`config.mk`:
```
export PLATFORM = ihp-sg13g2
export DESIGN_NAME = led_fade_sequencer
export DESIGN_NICKNAME = d
export VERILOG_FILES = /design/src/rtl/led_fade_sequencer.sv
export SDC_FILE = /design/constraint.sdc
export NUM_CORES = 1
export LEC_CHECK = 0
export BUFFER_PORTS_ARGS = -buffer_cell sg13g2_buf_2
export CAP_MARGIN = 20
export CORE_AREA = 35 35 189 192
export CTS_CLUSTER_SIZE = 7
export DETAILED_ROUTE_END_ITERATION = 12
export DIE_AREA = 0 0 224 227
export HOLD_SLACK_MARGIN = 0.08
export SLEW_MARGIN = 25
export SYNTH_ARGS = -nofsm -noshare
export SYNTH_HDL_FRONTEND = slang
export SYNTH_SLANG_ARGS = --single-unit
```
`constraint.sdc`:
```
create_clock -name clk -period 3.7 [get_ports clk]
set_input_delay 0 -clock clk [delete_from_list [all_inputs] [get_ports clk]]
set_output_delay 0 -clock clk [all_outputs]
set_load 0.01 [all_outputs]
```
`src/rtl/led_fade_sequencer.sv`:
```
// Shared PWM fade engine time-multiplexed across NUM_LEDS outputs.
// The owning LED ramps up, holds fully on, ramps down, then ownership moves on.
module led_fade_sequencer #(
   parameter int NUM_LEDS     = 8,
   parameter int IDX_W        = 3,
   parameter int CW           = 29,
   parameter int PERIOD       = 500000,
   parameter int STEP_SIZE    = 20000,
   parameter int HOLD_PERIODS = 10
) (
   input  logic                clk,
   input  logic                rst,
   input  logic                en,
   input  logic                reverse,
   output logic [NUM_LEDS-1:0] leds,
   output logic [IDX_W-1:0]    active_idx,
   output logic [1:0]          state,
   output logic                period_tick
);

   typedef enum logic [1:0] {
      IDLE = 2'd0,
      RISE = 2'd1,
      HOLD = 2'd2,
      FALL = 2'd3
   } state_t;

   localparam int HW = (HOLD_PERIODS > 1) ? $clog2(HOLD_PERIODS) : 1;

   localparam logic [CW-1:0]    PERIOD_C  = CW'(PERIOD);
   localparam logic [CW-1:0]    LAST_CNT  = CW'(PERIOD - 1);
   localparam logic [CW:0]      PERIOD_W  = (CW+1)'(PERIOD);
   localparam logic [CW:0]      STEP_W    = (CW+1)'(STEP_SIZE);
   localparam logic [HW-1:0]    HOLD_LAST = HW'((HOLD_PERIODS > 0) ? HOLD_PERIODS - 1 : 0);
   localparam logic [IDX_W-1:0] IDX_LAST  = IDX_W'(NUM_LEDS - 1);

   // One extra bit keeps the sum from wrapping before the clamp.
   function automatic logic [CW-1:0] ramp_up(input logic [CW-1:0] cur);
      logic [CW:0] sum;
      sum = {1'b0, cur} + STEP_W;
      return (sum >= PERIOD_W) ? PERIOD_C : sum[CW-1:0];
   endfunction

   function automatic logic [CW-1:0] ramp_down(input logic [CW-1:0] cur);
      logic signed [CW+1:0] diff;
      diff = $signed({2'b00, cur}) - $signed({1'b0, STEP_W});
      return diff[CW+1] ? '0 : diff[CW-1:0];
   endfunction

   function automatic logic [IDX_W-1:0] next_idx(input logic [IDX_W-1:0] cur,
                                                  input logic             rev);
      if (rev) begin
         return (cur == '0) ? IDX_LAST : cur - 1'b1;
      end
      return (cur == IDX_LAST) ? '0 : cur + 1'b1;
   endfunction

   state_t              state_q, state_d;
   logic [CW-1:0]       counter_q, counter_d;
   logic [CW-1:0]       ccr_q, ccr_d;
   logic [HW-1:0]       hold_cnt_q, hold_cnt_d;
   logic [IDX_W-1:0]    idx_q, idx_d;
   logic [NUM_LEDS-1:0] leds_q, leds_d;
   logic                tick;
   logic [CW-1:0]       ccr_up, ccr_dn;

   assign tick   = (state_q != IDLE) && (counter_q == LAST_CNT);
   assign ccr_up = ramp_up(ccr_q);
   assign ccr_dn = ramp_down(ccr_q);

   always_comb begin
      state_d    = state_q;
      counter_d  = counter_q;
      ccr_d      = ccr_q;
      hold_cnt_d = hold_cnt_q;
      idx_d      = idx_q;
      leds_d     = '0;

      // Disable outranks everything, including a pending advance.
      if (!en) begin
         state_d    = IDLE;
         counter_d  = '0;
         ccr_d      = '0;
         hold_cnt_d = '0;
      end else if (state_q == IDLE) begin
         state_d    = RISE;
         counter_d  = '0;
         ccr_d      = '0;
         hold_cnt_d = '0;
      end else begin
         leds_d[idx_q] = (counter_q < ccr_q);
         counter_d     = tick ? '0 : counter_q + 1'b1;
         if (tick) begin
            unique case (state_q)
               RISE: begin
                  ccr_d = ccr_up;
                  if (ccr_up == PERIOD_C) begin
                     hold_cnt_d = '0;
                     state_d    = (HOLD_PERIODS > 0) ? HOLD : FALL;
                  end
               end
               HOLD: begin
                  if (hold_cnt_q == HOLD_LAST) begin
                     state_d = FALL;
                  end else begin
                     hold_cnt_d = hold_cnt_q + 1'b1;
                  end
               end
               FALL: begin
                  ccr_d = ccr_dn;
                  if (ccr_dn == '0) begin
                     state_d = RISE;
                     idx_d   = next_idx(idx_q, reverse);
                  end
               end
               default: ;
            endcase
         end
      end
   end

   always_ff @(posedge clk) begin
      if (rst) begin
         state_q    <= IDLE;
         counter_q  <= '0;
         ccr_q      <= '0;
         hold_cnt_q <= '0;
         idx_q      <= '0;
         leds_q     <= '0;
      end else begin
         state_q    <= state_d;
         counter_q  <= counter_d;
         ccr_q      <= ccr_d;
         hold_cnt_q <= hold_cnt_d;
         idx_q      <= idx_d;
         leds_q     <= leds_d;
      end
   end

   assign leds        = leds_q;
   assign active_idx  = idx_q;
   assign state       = state_q;
   assign period_tick = tick;

endmodule

```
==> results.tsv <==
stage	metric	value	unit
yosys	synthCells	657	
power	p_leak	0.843	µW
timing	fmax	451	MHz
floorplan	tapCellCount	0	
detailed_routing	viasPerCell	6.44	
detailed_routing	wire_per_inst	24.2	µm
global_route	grt_max_degree	17	
placement	dp_hpwl	14100	µm
clock_tree	tritoncts	built	
detailed_routing	drt_iter0_drc	259	
yosys	synthFlopType	dfrbpq_1	
timing	drv_fanout	1	
timing	finClkSkew	0.0119	ns
critical_path	cp_cell_sequence	buf_1, nand4_1, a22oi_1, nand4_1, a21oi_2, buf_1, nor3_1, nor2_1, and2_1	
critical_path	crit_slowest_cell	a22oi_1	
cells_and_area	nets	750	
clock_tree	clock_sinks	75	
timing	layout_setup_ws	1.48	ns
timing	period_minus_slack	2.22	ns
detailed_routing	vias	4824	
timing	fin_crit_sh	60.0	%
critical_path	required	3.88	ns
yosys	syn_avg_cell_area	14.1	µm²
clock_tree	cts-root-buf	buf_8	
timing	tightest_slew	0.521	ns
critical_path	path_max_fanout	8	
cells_and_area	multi_input_area	4840	µm²
floorplan	die_w	224	µm
global_route	antenna_found_initial	0	
cells_and_area	drive_above_1_share	5.47	%
critical_path	crit_type	reg -> reg	
clock_tree	cts_buffers	17	
clock_tree	clock_path_buffers	2	
yosys	yosysWarnings	1	
placement	gp_congestion	0.544	
cells_and_area	regArea	3670	µm²
critical_path	startpoint_type	flop	
power	irDropWorstVdd	0.00232	V
detailed_routing	routed_wirelength	18100	µm
cells_and_area	area_delta_synth_final	13.4	%
clock_tree	cts.htree.levels	4	
global_route	grt_pass1_wl	29200	µm
outcome	status	finished with violations	
flow_run	max_cap_viol_count	0	
placement	pre_cts_ws	1.57	ns
floorplan	dieArea	50800	µm²
yosys	yosysSeqAreaShare	39.6	%
yosys	netlist_top_cells_area	dfrbpq_1 40%, nor2_1 5.7%, o21ai_1 4.5%	
cells_and_area	final_util	45.3	%
critical_path	crit_path_end_kind	flop	
yosys	synth_cell_types	35	
yosys	yosys_register_bits	75	
clock_tree	clkLatencyLatePin	0.30	ns
timing	relSlewSlack	79.2	%
global_route	first_global_vias	4671	
global_route	grtUsageTotal	4.81	%
timing	fin_setup_tns	0	ns
floorplan	coreArea	23200	µm²
yosys	yosysTopAreaCell	dfrbpq_1	
placement	io_buffers	17	
cells_and_area	n_antenna_cell	0	
detailed_routing	ant_nets	0	
yosys	synth_top_cell_area_share	39.6	%
floorplan	die_y	227	µm
detailed_routing	firstDrtPassIters	4	
worst_hold_path	hp-class	reg -> reg	
yosys	syn_area	9280	µm²
timing	report.final.hold_viol_count	0	
outcome	violations	fanout limit	
power	power_density	195	nW/µm²
cells_and_area	fillers	1395	
floorplan	initial_core_util	40.0	%
global_route	overflow	0	
clock_tree	cts_setup_buffers	0	
timing	setup_violations	0	
clock_tree	clk_pin_slew	0.03	ns
timing	slew_viol_final	0	
floorplan	io_pins	18	
critical_path	crit_path_max_incr_delay	0.34	ns
critical_path	crit_arrival	2.40	ns
timing	rsz0062_at_grt	false	
detailed_routing	drc	0	
floorplan	rows	40	
-- sequential cells by signal, indices dropped and copies added, names as in the netlist --
| name | count |
|---|---|
| active_idx | 3 |
| ccr_q | 29 |
| counter_q | 29 |
| hold_cnt_q | 4 |
| leds | 8 |
| state | 2 |
-- placed cells by master, fill, tap and decap left out, types with 8 or more instances in the layout --
| cell | netlist | routed |
|---|---|---|
| a21o_1 | 8 | 8 |
| a21oi_1 | 27 | 27 |
| a221oi_1 | 24 | 24 |
| a22oi_1 | 16 | 16 |
| and2_1 | 19 | 19 |
| and4_1 | 9 | 9 |
| buf_1 | 41 | 38 |
| buf_16 | 0 | 16 |
| buf_2 | 14 | 17 |
| dfrbpq_1 | 75 | 75 |
| inv_1 | 34 | 39 |
| nand2_1 | 48 | 48 |
| nand2b_1 | 33 | 33 |
| nand3_1 | 22 | 22 |
| nand4_1 | 26 | 26 |
| nor2_1 | 73 | 73 |
| nor2b_1 | 18 | 18 |
| nor3_1 | 28 | 28 |
| nor4_1 | 18 | 18 |
| o21ai_1 | 46 | 46 |
| tiehi | 1 | 75 |
| xnor2_1 | 16 | 16 |
| xor2_1 | 20 | 20 |
-- cell families (layout without fill, tap and decap cells) --
group | count (synthesis) | after routing | synth area share, %
simple gates | 320 | 320 | 31.4
flops | 75 | 75 | 39.6
mux | 5 | 5 | 0.978
other cells | 1 | 75 | 0.0782
compound gates | 123 | 123 | 14.2
xor+xnor | 36 | 36 | 5.63
buf+inv | 97 | 115 | 8.12
-- final cells by class --
type / instances / area share (%)
Inverter: 34 / 1.76
Clock inverter: 5 / 0.259
Clock buffer: 17 / 7.12
Tie cell: 75 / 5.17
Timing Repair Buffer: 59 / 4.71
Multi-Input combinational cell: 484 / 46.1
Sequential cell: 75 / 34.9
-- power by group --
part | internal, µW | switching (µW)
Combinational | 5.78 | 17.3
Clock | 650 | 273
Sequential | 1100 | 0.763
Total | 1750 | 291
-- synth_stat cells (all sizes together), types with 22 or more instances --
| cell type | instances |
|---|---|
| nand2b | 33 |
| nand2 | 48 |
| buf | 63 |
| nand4 | 26 |
| nand3 | 22 |
| a221oi | 24 |
| nor2 | 74 |
| a21oi | 29 |
| nor3 | 29 |
| dfrbpq | 75 |
| inv | 34 |
| o21ai | 46 |
-- metrics by stage --
stage	hold WS (ns)	cells	power, µW	cell area [µm²]
after floorplan	0.129	731	1120	9820
after global placement	0.237	723	1130	9680
after detailed placement	0.234	723	1130	9680
after CTS	0.297	749	2070	10500
after global routing	0.305	749	2110	10500
final	0.294	749	2050	10500
-- path summary, 6_finish.rpt --
| kind | to | slack, ns | cells after the start | from |
|---|---|---|---|---|
| setup / recovery | ccr_q[2]$_SDFFE_PP0P_ | 1.48 | 9 | ccr_q[7]$_SDFFE_PP0P_ |
| hold / removal | ccr_q[0]$_SDFFE_PP0P_ | 0.29 | 1 | ccr_q[0]$_SDFFE_PP0P_ |
| setup reg to reg | ccr_q[2]$_SDFFE_PP0P_ | 1.48 | 9 | ccr_q[7]$_SDFFE_PP0P_ |
| hold reg to reg | ccr_q[0]$_SDFFE_PP0P_ | 0.29 | 1 | ccr_q[0]$_SDFFE_PP0P_ |
-- repair_timing --
item,in CTS,in global routing
resized for setup,0,0
hold buffers,4,0
hold endpoints to repair,6,0
-- critical path, delay by kind of cell, from the launching register on --
kind / cells / cell delay [ns]
compound gates: 2 / 0.56
flops: 1 / 0.25
simple gates: 5 / 0.91
buf+inv: 2 / 0.38
-- layer usage --
| metal | global-route usage, % | up-vias | wire length, µm |
|---|---|---|---|
| Metal1 | - | 2449 | - |
| Metal3 | 7.70 | 186 | 8000 |
| Metal2 | 11.7 | 2177 | 9000 |
| Metal5 | 0 | - | 92 |
| Metal4 | 0.305 | 12 | 1040 |
No activity file was read; power rests on OpenSTA's default activity.
